**src/rtl/cal_avg_readout.sv**
```systemverilog
// Drains the calibrator average FIFO into framed packets (header, LEN words, checksum trailer)
// on a valid/ready stream; a 4-entry buffer absorbs the FIFO read latency under backpressure.
module cal_avg_readout #(
    parameter int unsigned DATA_W    = 32,
    parameter int unsigned LEN_W     = 10,
    parameter logic [7:0]  HEADER_ID = 8'hCA,
    parameter int unsigned RD_LAT    = 2,
    parameter int unsigned TIMEOUT   = 1024
) (
    input  logic              clk_i,
    input  logic              reset_n_i,
    input  logic              start_i,
    input  logic [LEN_W-1:0]  len_i,
    output logic              busy_o,
    output logic              done_o,
    output logic              err_underrun_o,
    output logic              fifo_re_o,
    input  logic              fifo_empty_i,
    input  logic [DATA_W-1:0] fifo_q_i,
    output logic [DATA_W-1:0] out_data_o,
    output logic              out_valid_o,
    input  logic              out_ready_i,
    output logic              out_last_o
);
    localparam int unsigned       TO_W     = $clog2(TIMEOUT + 1);
    localparam logic [DATA_W-1:0] PAD_WORD = DATA_W'(32'hDEADBEEF);

    typedef enum logic [2:0] {S_IDLE, S_HDR, S_READ, S_TRL, S_DRAIN} state_e;

    state_e            state_q, state_d;
    logic [LEN_W-1:0]  len_q, len_d;
    logic [LEN_W-1:0]  rem_q, rem_d;
    logic [7:0]        seq_q, seq_d;
    logic [DATA_W-1:0] csum_q, csum_d;
    logic              err_q, err_d;
    logic              pad_q, pad_d;
    logic [TO_W-1:0]   to_cnt_q, to_cnt_d;
    logic [RD_LAT-1:0] pipe_q, pipe_d;

    logic [DATA_W:0]   buf_q [4];
    logic [1:0]        wr_ptr_q, rd_ptr_q;
    logic [2:0]        cnt_q, cnt_d;

    logic [3:0]        in_flight;
    logic              has_room;
    logic              push;
    logic              pop;
    logic              pad_push;
    logic [DATA_W:0]   push_word;
    logic [DATA_W:0]   head;

    always_comb begin
        in_flight = '0;
        for (int i = 0; i < int'(RD_LAT); i++) begin
            in_flight = in_flight + 4'(pipe_q[i]);
        end
    end

    // Room counts reads still in flight so every issued read has a guaranteed slot.
    assign has_room       = ({1'b0, cnt_q} + in_flight) < 4'd4;
    assign head           = buf_q[rd_ptr_q];
    assign out_valid_o    = (cnt_q != 3'd0);
    assign out_data_o     = out_valid_o ? head[DATA_W-1:0] : '0;
    assign out_last_o     = out_valid_o & head[DATA_W];
    assign pop            = out_valid_o & out_ready_i;
    assign fifo_re_o      = (state_q == S_READ) && (rem_q != '0) && !pad_q && !fifo_empty_i && has_room;
    assign pad_push       = (state_q == S_READ) && pad_q && (rem_q != '0) && has_room && (in_flight == 4'd0);
    assign done_o         = (state_q == S_DRAIN) && (cnt_q == 3'd0);
    assign busy_o         = (state_q != S_IDLE) && !done_o;
    assign err_underrun_o = err_q;

    always_comb begin
        // NOTE: every variable gets a default first so no path infers a latch.
        state_d   = state_q;
        len_d     = len_q;
        rem_d     = rem_q;
        seq_d     = seq_q;
        csum_d    = csum_q;
        err_d     = err_q;
        pad_d     = pad_q;
        to_cnt_d  = to_cnt_q;
        push      = 1'b0;
        push_word = '0;
        pipe_d    = pipe_q << 1;
        pipe_d[0] = fifo_re_o;

        case (state_q)
            S_IDLE: begin
                if (start_i) begin
                    state_d  = S_HDR;
                    len_d    = len_i;
                    rem_d    = len_i;
                    csum_d   = '0;
                    err_d    = 1'b0;
                    pad_d    = 1'b0;
                    to_cnt_d = '0;
                end
            end
            S_HDR: begin
                if (has_room) begin
                    push      = 1'b1;
                    push_word = {1'b0, DATA_W'({HEADER_ID, seq_q, 16'(len_q)})};
                    state_d   = S_READ;
                end
            end
            S_READ: begin
                if (pipe_q[RD_LAT-1]) begin
                    push      = 1'b1;
                    push_word = {1'b0, fifo_q_i};
                    csum_d    = csum_q + fifo_q_i;
                end else if (pad_push) begin
                    push      = 1'b1;
                    push_word = {1'b0, PAD_WORD};
                    csum_d    = csum_q + PAD_WORD;
                end
                if (fifo_re_o || pad_push) begin
                    rem_d = rem_q - LEN_W'(1);
                end
                // Starvation watchdog: only consecutive empty cycles count.
                if ((rem_q != '0) && !pad_q) begin
                    if (!fifo_empty_i) begin
                        to_cnt_d = '0;
                    end else if (to_cnt_q == TO_W'(TIMEOUT - 1)) begin
                        pad_d    = 1'b1;
                        err_d    = 1'b1;
                        to_cnt_d = '0;
                    end else begin
                        to_cnt_d = to_cnt_q + TO_W'(1);
                    end
                end
                if ((rem_q == '0) && (in_flight == 4'd0)) begin
                    state_d = S_TRL;
                end
            end
            S_TRL: begin
                if (has_room) begin
                    push      = 1'b1;
                    push_word = {1'b1, csum_q};
                    state_d   = S_DRAIN;
                end
            end
            S_DRAIN: begin
                if (cnt_q == 3'd0) begin
                    state_d = S_IDLE;
                    seq_d   = seq_q + 8'd1;
                end
            end
            default: state_d = S_IDLE;
        endcase

        cnt_d = cnt_q;
        if (push && !pop) begin
            cnt_d = cnt_q + 3'd1;
        end else if (!push && pop) begin
            cnt_d = cnt_q - 3'd1;
        end
    end

    // NOTE: state registers use non-blocking assignments so all flops update together.
    always_ff @(posedge clk_i) begin
        if (!reset_n_i) begin
            state_q  <= S_IDLE;
            len_q    <= '0;
            rem_q    <= '0;
            seq_q    <= '0;
            csum_q   <= '0;
            err_q    <= 1'b0;
            pad_q    <= 1'b0;
            to_cnt_q <= '0;
            pipe_q   <= '0;
            wr_ptr_q <= '0;
            rd_ptr_q <= '0;
            cnt_q    <= '0;
        end else begin
            state_q  <= state_d;
            len_q    <= len_d;
            rem_q    <= rem_d;
            seq_q    <= seq_d;
            csum_q   <= csum_d;
            err_q    <= err_d;
            pad_q    <= pad_d;
            to_cnt_q <= to_cnt_d;
            pipe_q   <= pipe_d;
            cnt_q    <= cnt_d;
            if (push) wr_ptr_q <= wr_ptr_q + 2'd1;
            if (pop)  rd_ptr_q <= rd_ptr_q + 2'd1;
        end
    end

    // NOTE: buffer storage is not reset; the head is gated by occupancy, so stale entries never reach the outputs.
    always_ff @(posedge clk_i) begin
        if (push) buf_q[wr_ptr_q] <= push_word;
    end

endmodule

```
**config.mk**
```make
export PLATFORM = ihp-sg13g2
export DESIGN_NAME = cal_avg_readout
export DESIGN_NICKNAME = d
export VERILOG_FILES = /design/src/rtl/cal_avg_readout.sv
export SDC_FILE = /design/constraint.sdc
export NUM_CORES = 1
export LEC_CHECK = 0
export BUFFER_PORTS_ARGS = -buffer_cell sg13g2_buf_4
export CAP_MARGIN = 20
export CORE_AREA = 25 25 338 341
export CTS_BUF_LIST = sg13g2_buf_2 sg13g2_buf_4 sg13g2_buf_8
export DETAILED_ROUTE_END_ITERATION = 10
export DIE_AREA = 0 0 363 366
export GPL_TIMING_DRIVEN = 0
export PLACE_DENSITY = 0.44
export SETUP_SLACK_MARGIN = 0.02
export SLEW_MARGIN = 10
export SYNTH_ARGS = -nofsm -noshare
export SYNTH_HDL_FRONTEND = slang
export SYNTH_SLANG_ARGS = --single-unit
```
**constraint.sdc**
```tcl
create_clock -name clk_i -period 6.58 [get_ports clk_i]
set_input_delay 0.658 -clock clk_i [delete_from_list [all_inputs] [get_ports clk_i]]
set_output_delay 0.658 -clock clk_i [all_outputs]
set_load 0.005 [all_outputs]
```
# After elaboration in Yosys (flattened, before gate mapping)
# Memories as Yosys holds them, arrays and structs flattened. A register that Yosys moved wholly into a read port is not among the register bits.
# Cells that the tools add are included.
[word_totals]
latchBits = 0
inputBits = 47
n_memories = 1
wordCells = 117
romBits = 0
ff_bits = 84
out_inout_bits = 38
mem_bits_rw = 132
[classes]
n_addsub = 11
magnitude_cmp = 1
eq_ne = 15
bitwise = 2
div_mod_pow = 0
mul = 0
n_mux = 39
n_reduce_logical = 37
shifts = 0
[memory_table]
columns = ["name", "depth", "width", "read_ports", "rd_clocked_by_memory_dff", "wr", "line", "rtl"]
rows = [
  ["buf_q", 4, 33, 1, 1, 1, "40", "logic [DATA_W:0] buf_q [4];"],
]
[ops]
columns = ["cell", "count"]
rows = [
  ["$mux 32", 7],
  ["$pmux 33 s3", 1],
  ["$pmux 32 s2", 1],
  ["$mux 11", 4],
  ["$mux 33", 1],
  ["$add 32x32->32", 1],
  ["$add 32x32->32 const B", 1],
  ["$pmux 11 s2", 1],
  ["$mux 3", 7],
  ["$mux 10", 2],
  ["$pmux 10 s2", 1],
  ["$pmux 3 s5", 1],
  ["$logic_and 1x1->1", 14],
  ["$add 11x1->11 const B", 1],
  ["$eq 11x10->1 const B", 1],
  ["$logic_not 10->1", 1],
  ["$ne 2x1->1 const B", 5],
  ["$reduce_and 5->1", 2],
  ["$reduce_bool 10->1", 1],
  ["$sub 10x1->10 const B", 1],
  ["$mux 1", 9],
  ["$reduce_and 3->1", 3],
  ["$add 8x1->8 const B", 1],
  ["$ne 2x2->1 const B", 4],
  ["21 further kinds", 34],
]

# Longest topological paths before layout
# Gate-level depths: netlist of the first run.
[depth]
depth_word = 12
ltp_mapped = 19
mapped_depth_nobuf = 16

# Worst setup path before layout of the first run
# OpenSTA, ideal clock, no wires.
[synth_timing]
path_kind = "input to register"
startpoint = "input fifo_q_i[1]"
endpoint = "register csum_q[30]"
setup_time_ns = 0.121
setup_slack_ns = 3.405
required_time_ns = 6.459
n_path_buf = 3
cell_stages = 19
arrival_time_ns = 3.054
cell_sequence = "buf_16 inv_2 a221oi_1 nor4_2 o21ai_1 buf_4 o21ai_1 nand4_1 a221oi_1 o21ai_1 nand4_1 nand4_1 buf_4 a221oi_1 a221oi_1 a21oi_2 xor2_1 nand4_1 nand3b_1"
[synth_between]
elab_chain_cells = 3
[synth_rtl]
columns = ["item", "line", "rtl"]
rows = [
  ["from (decl)", "19", "input logic [DATA_W-1:0] fifo_q_i,"],
  ["$add 32x32->32", "110", "csum_d = csum_q + fifo_q_i;"],
  ["$mux 32", "107", "if (pipe_q[RD_LAT-1]) begin"],
  ["$pmux 32 s2", "87", "case (state_q)"],
  ["to (signal assigned)", "179", "csum_q <= csum_d;"],
  ["to (decl)", "34", "logic [DATA_W-1:0] csum_q, csum_d;"],
]
# Every way passes these cells.
# A chain may end at the register's enable or synchronous reset.

# Worst setup path after layout of the first run
[layout_timing]
startpoint = "register pipe_q[1]"
endpoint = "memory buf_q[3][22] in the netlist's numbering"
[layout_between]
elab_chain_cells = 10
elab_cells_between_ends = 16
cone_classes = "add/sub (2); order compare (1); mux (10); reduce/logical (3)"
[layout_rtl]
columns = ["item", "line", "rtl"]
rows = [
  ["from (decl)", "38", "logic [RD_LAT-1:0] pipe_q, pipe_d;"],
  ["from (signal assigned)", "183", "pipe_q <= pipe_d;"],
  ["$add 1x1->2", "55", "in_flight = in_flight + 4'(pipe_q[i]);"],
  ["$add 3x2->4", "60", "assign has_room = ({1'b0, cnt_q} + in_flight) < 4'd4;"],
  ["$lt 4x3->1", "60", ""],
  ["$logic_and 1x1->1 (2 in series)", "67", "assign pad_push = (state_q == S_READ) && pad_q && (rem_q != '0) && has_room && (in_flight == 4'd0);"],
  ["$mux 1", "111", "end else if (pad_push) begin"],
  ["$mux 1", "107", ""],
  ["$pmux 1 s2", "87", ""],
  ["$mux 1", "192", "if (push) buf_q[wr_ptr_q] <= push_word;"],
  ["$mux 1 (not written as such)", "192", ""],
  ["to (decl)", "40", ""],
]
# Several ways; a longest one is shown, not always the timed one.

==> impl_metrics.py, run 1 <==
metrics = {
    "clocking": {
        "clockBufferDepth": 3,
        "clk_pin_slew_worst_paths_ns": 0.04,
        "hold_buffers": 0,
        "cts_root_buf": "buf_8",
        "clock_sinks": 218,
        "cts_setup_buffers": 0,
        "htree_levels": 2,
        "cts_resized": 0,
        "numCtsBuffers": 33,
        "cts_tree": "done",
        "clkLatencyLatePin_ns": 0.31,
    },
    "power_and_ir_drop": {
        "ir_drop_v": 0.00539,
        "p_leak_uw": 4.45,
        "power.density_mw_per_mm2": 139,
    },
    "critical_path": {
        "critPathLaunch": "pipe_q[1]",
        "timing.rr.start": "pipe_q[1]",
        "required_ns": 6.74,
        "cp_common_cell": "buf_1",
        "cp_max_fo": 8,
        "cp_slowest_stage_delay_ns": 0.30,
        "endpoint_kind": "flop",
        "cp-start-kind": "flop",
        "critPathKind": "flop to flop",
        "arrival_ns": 5.08,
        "crit_slowest_cell": "o21ai_1",
    },
    "worst_hold_path": {
        "hold_class": "flop to flop",
        "min_from": "to_cnt_q[10]",
    },
    "die": {
        "well_tap_count": 0,
        "dieHeight_um": 366,
        "rows": 83,
        "initial_utilization_pct": 24.7,
        "ioPinCount": 85,
        "core_area_mm2": 0.0980,
        "dieArea_mm2": 0.133,
        "die_w_um": 363,
    },
    "sta": {
        "rsz0062_at_grt": "no",
        "max_slew_margin_pct": 65.8,
        "min_period_over_period_pct": 74.8,
        "drv_slew": 0,
        "hold_viol": 0,
        "drv_fanout": 0,
        "skew_ns": 0.0226,
        "fmax_mhz": 203,
        "finalSetupViolations": 0,
        "worst_pin_slew_ns": 0.858,
        "fin_crit_ns": 4.92,
        "tns_ns": 0,
    },
    "place": {
        "place_inst": 1999,
        "dp_hpwl_um": 55600,
        "port_buffers": 70,
        "gp_congestion": 0.491,
    },
    "logic_synthesis": {
        "synthDistinctLibCells": 39,
        "synthCells": 1600,
        "synth_area_leaders": "dfrbpq_1 (44%), nor2_1 (7.0%), a21oi_1 (6.8%), o21ai_1 (5.7%), mux4_1 (5.2%)",
        "yosysTopAreaCell": "dfrbpq_1",
        "synth_seq_cells": 218,
        "synthesis.area_mm2": 0.0242,
        "yosysTopAreaCellShare_pct": 44.1,
        "yosys_warnings": 1,
        "yosysSeqAreaShare_pct": 44.1,
        "synth_flop_cell": "dfrbpq_1",
        "synth.avg_cell_area_um2": 15.1,
    },
    "drt": {
        "metal2Wirelength_um": 33800,
        "viasPerCell": 6.18,
        "vias": 12582,
        "wl_metal4_um": 2570,
        "finalWirelength_um": 68800,
        "route.metal3.wl_um": 32400,
        "post_drt_wl_per_cell_um": 33.8,
        "dr.pass1.iters": 5,
        "drt-initial-drc-count": 690,
        "drtAntennaViolNets": 0,
        "drc_errors": 0,
    },
    "run": {
        "cap_violations": 0,
    },
    "global_routing": {
        "grt_start_max_net_pins": 9,
        "overflow": 0,
        "antenna_found_initial": 1,
        "grt_pass1_vias": 12963,
        "grtUsageTotal_pct": 6.70,
        "grt_pass1_wl_um": 100000,
    },
    "final_layout": {
        "final_cell_mix": "buf_1 (256), nor2_1 (233), dfrbpq_1 (218), tiehi (218), a21oi_1 (181)",
        "final_common_cell": "buf_1",
        "nets": 2081,
        "drive_above_1_share_pct": 6.04,
        "area_growth_pct": 17.3,
        "layout.cells.non_filler": 2035,
        "n_fill_cell": 6731,
        "n_antenna_cell": 0,
    },
    "status": {
        "status": "completed",
    },
}
-- registers in the layout, summed over array words and instances, names as in the netlist, named ones only --
signal / cells
wr_ptr_q: 2
rd_ptr_q: 2
to_cnt_q: 11
pipe_q: 2
seq_q: 8
rem_q: 10
cnt_q: 3
csum_q: 32
buf_q: 132
len_q: 10
state_q: 3
pad_q: 1
-- cells in the mapped netlist, types with 33 or more instances --
cell and n:
a21oi_1 181, a22oi_1 65, inv_1 41, buf_1 144
and2_1 64, nor2_1 233, nand2_1 124, dfrbpq_1 218
o21ai_1 152, mux4_1 33, a221oi_1 36, nand2b_1 38
-- metal layers --
layer	share of wire, %	vias to the layer above	track usage (%)
Metal5	0.090	-	0
Metal4	3.7	4	0.159
Metal2	49	5843	15.6
Metal3	47	292	11.4
Metal1	-	6443	-
-- final timing paths --
check,endpoint,slack [ns],depth (start not counted)
hold reg to reg,to_cnt_q[10],0.27,2
setup / recovery,buf_q[3][22],1.66,26
setup reg to reg,buf_q[3][22],1.66,26
hold / removal,to_cnt_q[10],0.27,2
-- stage by stage --
step | hold WS (ns) | power, uW | util, % | area [um2] | setup slack [ns]
after global routing | 0.295 | 4140 | 29.0 | 28400 | 1.27
after detailed placement | 0.264 | 3240 | 28.2 | 27600 | 1.68
final | 0.273 | 3950 | 29.0 | 28400 | 1.66
after floorplan | 0.249 | 2870 | - | 25800 | 3.40
after CTS | 0.276 | 3980 | 29.0 | 28400 | 1.64
after global placement | 0.261 | 3190 | 27.4 | 26800 | 2.66
-- area by class of cell --
| class | instances | area, um2 | area share (%) |
|---|---|---|---|
| Multi-Input combinational cell | 1184 | 12100 | 42.5 |
| Buffer | 154 | 1210 | 4.27 |
| Clock inverter | 3 | 21.8 | 0.0766 |
| Sequential cell | 218 | 10700 | 37.5 |
| Tie cell | 218 | 1580 | 5.56 |
| Timing Repair Buffer | 182 | 1830 | 6.43 |
| Inverter | 43 | 241 | 0.848 |
| Clock buffer | 33 | 778 | 2.74 |
-- power breakdown --
group | internal, uW | switching, uW
clock | 372 | 364
combinational | 424 | 444
sequential | 2220 | 114
total | 3020 | 922
-- worst max-delay path, delay by kind of cell, from the launching register on --
family	cells	cell delay (ns)
AO/OA/AOI/OAI	2	0.35
buffers and inverters	18	3.53
AND/OR/NAND/NOR	6	0.63
flip-flops	1	0.25
-- cell families (layout without fill, tap and decap cells) --
kind of cell	Yosys count	after routing	synth area share [%]
AND/OR/NAND/NOR	630	630	21.7
flip-flops	218	218	44.1
AO/OA/AOI/OAI	454	454	18.6
XOR/XNOR	40	40	2.40
buffers and inverters	197	415	6.00
multiplexers	60	60	7.21
other	1	218	0.0299
Power figures use the tool's default switching activity.
==> run 2: changes to the inputs <==
==> constraint.sdc (replaced) <==
create_clock -name clk_i -period 4.7 [get_ports clk_i]
set_input_delay 0.47 -clock clk_i [delete_from_list [all_inputs] [get_ports clk_i]]
set_output_delay 0.47 -clock clk_i [all_outputs]
set_load 0.005 [all_outputs]
==> run 2 against run 1 <==
The run now ends with fanout limit unresolved. Critical path depth decreased by 6. Cell count is 0.15% higher. Fmax is 13% higher. Via count grew 0.21%. Wire length increased by 0.22%. Clock skew fell by 0.0018 ns. Sequential cell count stayed put. Register-to-register slack lost 1.3 ns. Clock power grew 39%. Worst hold slack is essentially flat. Sequential power rose by 40%. Critical path type unchanged. Critical endpoint is now csum_q[18]. Largest power group unchanged. Highest routed layer unchanged.
==> impl_metrics.py, run 2 (same netlist as run 1, synthesis figures left out) <==
metrics = {
    "status": {
        "status": "complete, but fails checks",
        "violations": "fanout limit",
    },
    "final_layout": {
        "area_growth_pct": 17.5,
        "nets": 2083,
        "multiInputGateArea_mm2": 0.0121,
        "layout.cells.non_filler": 2038,
        "final_cell_mix": "buf_1 (246), nor2_1 (232), dfrbpq_1 (218), tiehi (218), a21oi_1 (181)",
        "top_regs": "buf_q: 132 flops, csum_q: 32 flops, to_cnt_q: 11 flops",
        "top_register": "buf_q",
        "seqCellArea_mm2": 0.0107,
        "drive_above_1_share_pct": 6.68,
        "final_common_cell": "buf_1",
        "fin_area_mm2": 0.0285,
        "largest_reg_flops": 132,
        "n_fill_cell": 6731,
    },
    "place": {
        "dp_hpwl_um": 55600,
        "port_buffers": 70,
        "gp_congestion": 0.491,
        "place_inst": 1999,
        "placed_area_mm2": 0.0276,
    },
    "global_routing": {
        "antenna_found_initial": 1,
        "grt_pass1_wl_um": 100000,
        "overflow": 0,
        "grt_pass1_vias": 12975,
        "grt_start_max_net_pins": 9,
        "grtUsageTotal_pct": 6.71,
    },
    "clocking": {
        "cts_root_buf": "buf_8",
        "hold_buffers": 0,
        "numCtsBuffers": 33,
        "htree_levels": 2,
        "clk_pin_slew_worst_paths_ns": 0.03,
        "clock_sinks": 218,
        "clkLatencyLatePin_ns": 0.31,
        "cts_tree": "done",
        "clockBufferDepth": 3,
    },
    "sta": {
        "worst_pin_slew_ns": 0.863,
        "rsz0062_at_grt": "no",
        "hold_viol": 0,
        "skew_ns": 0.0208,
        "max_slew_margin_pct": 65.6,
        "fmax_mhz": 229,
        "min_period_over_period_pct": 92.8,
        "drv_fanout": 1,
        "fin_crit_ns": 4.36,
        "drv_slew": 0,
        "finalSetupViolations": 0,
    },
    "power_and_ir_drop": {
        "p_leak_uw": 4.44,
        "p_sw_share_pct": 23.3,
        "switchingPower_uw": 1290,
        "power_frac_comb_pct": 22.0,
        "power.density_mw_per_mm2": 194,
        "ir_drop_v": 0.00748,
        "power.clock.fraction_pct": 18.7,
        "seq_power_share_pct": 59.3,
        "p_int_uw": 4230,
    },
    "drt": {
        "dr.pass1.iters": 4,
        "vias": 12609,
        "drc_errors": 0,
        "post_drt_wl_per_cell_um": 33.8,
        "drtAntennaViolNets": 0,
        "viasPerCell": 6.19,
        "drt-initial-drc-count": 633,
        "finalWirelength_um": 69000,
    },
    "critical_path": {
        "endpoint_kind": "flop",
        "critPathKind": "flop to flop",
        "required_ns": 4.87,
        "arrival_ns": 4.53,
        "cp_max_fo": 9,
        "cp-start-kind": "flop",
    },
    "die": {
        "dieArea_mm2": 0.133,
        "dieHeight_um": 366,
        "core_area_mm2": 0.0980,
        "rows": 83,
        "die_w_um": 363,
        "ioPinCount": 85,
        "initial_utilization_pct": 24.7,
        "well_tap_count": 0,
    },
    "worst_hold_path": {
        "hold_class": "flop to flop",
    },
    "run": {
        "cap_violations": 0,
    },
}
==> run 2: cell types whose count changed in the layout (fill, tap and decap cells not counted), sizes merged <==
cell | before | now
buf | 369 | 371
antennanp | 0 | 1
==> run 2: power by group through the flow <==
stage	clock [uW]	combinational [uW]	sequential (uW)
after floorplan	0	778	3250
after global placement	0	1180	3290
after detailed placement	0	1230	3300
after CTS	1050	1240	3280
after global routing	1120	1360	3310
final	1030	1220	3270
==> run 2: path summary, 6_finish.rpt <==
path | from | end | slack (ns) | depth (start not counted)
min | to_cnt_q[10] | to_cnt_q[10] | 0.27 | 2
max reg2reg | pipe_q[1] | csum_q[18] | 0.34 | 20
max | pipe_q[1] | csum_q[18] | 0.34 | 20
min reg2reg | to_cnt_q[10] | to_cnt_q[10] | 0.27 | 2
==> run 2: worst max-delay path, cell delays in order, from the launching register on <==
cell and delay [ns]:
dfrbpq_1 0.25, buf_4 0.14, buf_2 0.15, buf_1 0.20
buf_2 0.21, buf_1 0.17, buf_1 0.21, buf_1 0.20
buf_1 0.23, buf_1 0.21, buf_2 0.21, buf_1 0.21
buf_1 0.31, buf_1 0.28, buf_2 0.25, buf_1 0.22
buf_1 0.32, a22oi_1 0.17, o21ai_1 0.11, a22oi_1 0.09
nor2_1 0.06
==> run 2: per-layer routing <==
metal	wire length [um]	global-route usage [%]	up-vias
Metal1	-	-	6450
Metal2	33900	15.7	5854
Metal3	32500	11.4	299
Metal4	2440	0.159	6
Metal5	53	0	-
==> run 2: layout make-up <==
type | count | area share (%)
Inverter | 43 | 0.847
Antenna cell | 1 | 0.0191
Timing Repair Buffer | 184 | 6.55
Tie cell | 218 | 5.55
Buffer | 154 | 4.26
Sequential cell | 218 | 37.5
Multi-Input combinational cell | 1184 | 42.5
Clock inverter | 3 | 0.0764
Clock buffer | 33 | 2.73
==> run 2: what timing repair did <==
item | CTS | global route
endpoints found under the setup margin | 92 | 117
pin swaps | 1 | 0
setup buffers | 2 | 0
gates resized for setup | 3 | 9
==> run 2: stage by stage <==
stage | hold slack (ns) | setup WS (ns) | utilization, % | TNS, ns | total power, uW
after CTS | 0.276 | 0.0143 | 29.0 | 0 | 5570
after detailed placement | 0.264 | -0.198 | 28.2 | -8.37 | 4540
after global placement | 0.261 | 0.911 | 27.4 | 0 | 4470
final | 0.273 | 0.338 | 29.1 | 0 | 5520
after floorplan | 0.249 | 1.71 | - | 0 | 4020
after global routing | 0.295 | 0.0595 | 29.1 | 0 | 5800
==> run 3: changes to the inputs <==
--- a/config.mk
+++ b/config.mk
@@ -7,10 +7,10 @@
 export LEC_CHECK = 0
 export BUFFER_PORTS_ARGS = -buffer_cell sg13g2_buf_4
 export CAP_MARGIN = 20
-export CORE_AREA = 25 25 338 341
+export CORE_AREA = 17 17 330 333
 export CTS_BUF_LIST = sg13g2_buf_2 sg13g2_buf_4 sg13g2_buf_8
 export DETAILED_ROUTE_END_ITERATION = 10
-export DIE_AREA = 0 0 363 366
+export DIE_AREA = 0 0 347 350
 export GPL_TIMING_DRIVEN = 0
 export PLACE_DENSITY = 0.44
 export SETUP_SLACK_MARGIN = 0.02
==> run 3 against run 2 <==
The run now ends clean. Global-route usage grew 0.63 points. Sequential share of layout area barely moved. Non-clock buffer count rose by 2. Sequential power is essentially flat. Power is essentially flat. Clock power is essentially flat. Sequential cell count is the same. Fmax rose by 2.5%. Design area rose by 0.11%. Worst hold slack improved by 0.0071 ns. Combinational power is essentially flat. Critical path type unchanged. Largest cell class unchanged. Largest power group unchanged.
==> impl_metrics.py, run 3 (same netlist as run 1, synthesis figures left out) <==
metrics = {
    "clocking": {
        "clk_pin_slew_worst_paths_ns": 0.03,
        "clockBufferDepth": 3,
        "hold_buffers": 0,
        "numCtsBuffers": 33,
        "cts_root_buf": "buf_8",
        "clock_sinks": 218,
        "cts_tree": "done",
        "clkLatencyLatePin_ns": 0.30,
        "htree_levels": 2,
    },
    "sta": {
        "finalSetupViolations": 0,
        "fin_crit_ns": 4.26,
        "whs_ns": 0.280,
        "max_slew_margin_pct": 72.8,
        "tns_ns": 0,
        "post-route-worst-setup-slack_ns": 0.443,
        "skew_ns": 0.0201,
        "worst_pin_slew_ns": 0.682,
        "drv_slew": 0,
        "drv_fanout": 0,
        "min_period_over_period_pct": 90.6,
        "fmax_mhz": 235,
        "hold_viol": 0,
        "rsz0062_at_grt": "yes",
    },
    "global_routing": {
        "grtUsageTotal_pct": 7.34,
        "grt_pass1_vias": 12916,
        "overflow": 0,
        "grt_start_max_net_pins": 11,
        "grt_pass1_wl_um": 100000,
        "antenna_found_initial": 0,
    },
    "drt": {
        "route.metal3.wl_um": 32000,
        "drc_errors": 0,
        "metal2Wirelength_um": 35000,
        "drt-initial-drc-count": 742,
        "wl_metal4_um": 2400,
        "dr.pass1.iters": 5,
        "post_drt_wl_per_cell_um": 34.0,
        "vias": 12620,
        "drtAntennaViolNets": 0,
        "finalWirelength_um": 69500,
        "viasPerCell": 6.18,
    },
    "final_layout": {
        "top_regs": "buf_q: 132 flops, csum_q: 32 flops, to_cnt_q: 11 flops",
        "final_cell_mix": "buf_1 (246), nor2_1 (232), dfrbpq_1 (218), tiehi (218), a21oi_1 (181)",
        "area_growth_pct": 17.7,
        "layout.cells.non_filler": 2041,
        "final_common_cell": "buf_1",
        "drive_above_1_share_pct": 6.66,
        "nets": 2085,
        "top_register": "buf_q",
        "largest_reg_flops": 132,
        "n_antenna_cell": 0,
    },
    "power_and_ir_drop": {
        "p_total_uw": 5520,
        "p_leak_uw": 4.44,
        "ir_drop_v": 0.00514,
        "power.density_mw_per_mm2": 194,
    },
    "worst_hold_path": {
        "hold-path-cell-count": 2,
        "min_to": "to_cnt_q[10]",
        "hold_class": "flop to flop",
        "min_from": "to_cnt_q[10]",
    },
    "critical_path": {
        "cp_max_fo": 8,
        "crit_buf_inv": 18,
        "required_ns": 4.85,
        "reg2reg_to": "buf_q[1][8]",
        "endpoint_kind": "flop",
        "cp_top_family": "buffers and inverters",
        "timing.rr.start": "pipe_q[1]",
        "cp_common_cell": "buf_1",
        "critPathKind": "flop to flop",
        "arrival_ns": 4.40,
        "cp-start-kind": "flop",
        "crit_slowest_cell": "dfrbpq_1",
        "worst_r2r_path_depth": 26,
        "r2r_slack_ns": 0.44,
        "cp_slowest_stage_delay_ns": 0.23,
    },
    "die": {
        "dieArea_mm2": 0.121,
        "die_w_um": 347,
        "initial_utilization_pct": 24.7,
        "core_area_mm2": 0.0980,
        "ioPinCount": 85,
        "dieHeight_um": 350,
        "well_tap_count": 0,
        "rows": 83,
    },
    "run": {
        "cap_violations": 0,
    },
    "place": {
        "port_buffers": 70,
        "dp_hpwl_um": 55700,
        "gp_congestion": 0.471,
        "place_inst": 1998,
        "post-place-ws_ns": -0.180,
    },
    "status": {
        "status": "completed",
    },
}
-- run 3: what timing repair did --
action                                  4_1_cts  5_1_grt
pin swaps                                     0        3
endpoints found under the setup margin       86      103
resized for setup                             3       10
setup buffers                                 0        4
-- run 3: worst max path at each step --
stage                 from      endpoint  slack [ns]  cells past startpoint
2_1_floorplan  fifo_q_i[1]    csum_q[30]        1.71                     19
3_3_place_gp   fifo_q_i[2]    csum_q[28]        0.94                     19
3_5_place_dp     pipe_q[1]   buf_q[0][0]       -0.18                     25
4_1_cts          pipe_q[1]  buf_q[3][17]        0.08                     26
5_1_grt          pipe_q[1]  buf_q[3][17]        0.01                     26
6_report         pipe_q[1]   buf_q[1][8]        0.44                     26
-- run 3: layer usage --
layer	share of wire, %	vias up	track usage, %
Metal2	50	5855	17.5
Metal1	-	6434	-
Metal4	3.5	8	0.144
Metal5	0.095	-	0
Metal3	46	323	12.2
-- run 3: stage by stage --
| stage | util [%] | area, um2 |
|---|---|---|
| 2_1_floorplan | - | 25800 |
| 5_1_grt | 29.1 | 28500 |
| 6_report | 29.1 | 28500 |
| 3_5_place_dp | 28.2 | 27600 |
| 4_1_cts | 29.0 | 28400 |
| 3_3_place_gp | 27.4 | 26800 |
-- run 3: tightest hold or removal path: cells and delay by family (launching register included) --
| kind | cells | cell delay [ns] |
|---|---|---|
| DFF | 1 | 0.18 |
| and+or+nand+nor | 1 | 0.04 |
| AOI/OAI and AO/OA | 1 | 0.03 |
-- run 3: layout make-up --
| class | count | area [um2] |
|---|---|---|
| buffer | 154 | 1210 |
| inverter | 43 | 241 |
| multi-input combinational | 1184 | 12100 |
| clock buffer | 33 | 778 |
| fill | 6708 | 69500 |
| tie | 218 | 1580 |
| sequential | 218 | 10700 |
| clock inverter | 5 | 29.0 |
| timing repair buffer | 186 | 1890 |
-- run 3: report_power, final --
part	total [uW]	switching, uW	internal, uW
registers	3280	161	3120
clock network	1030	500	522
logic	1220	622	595
total	5520	1280	4230
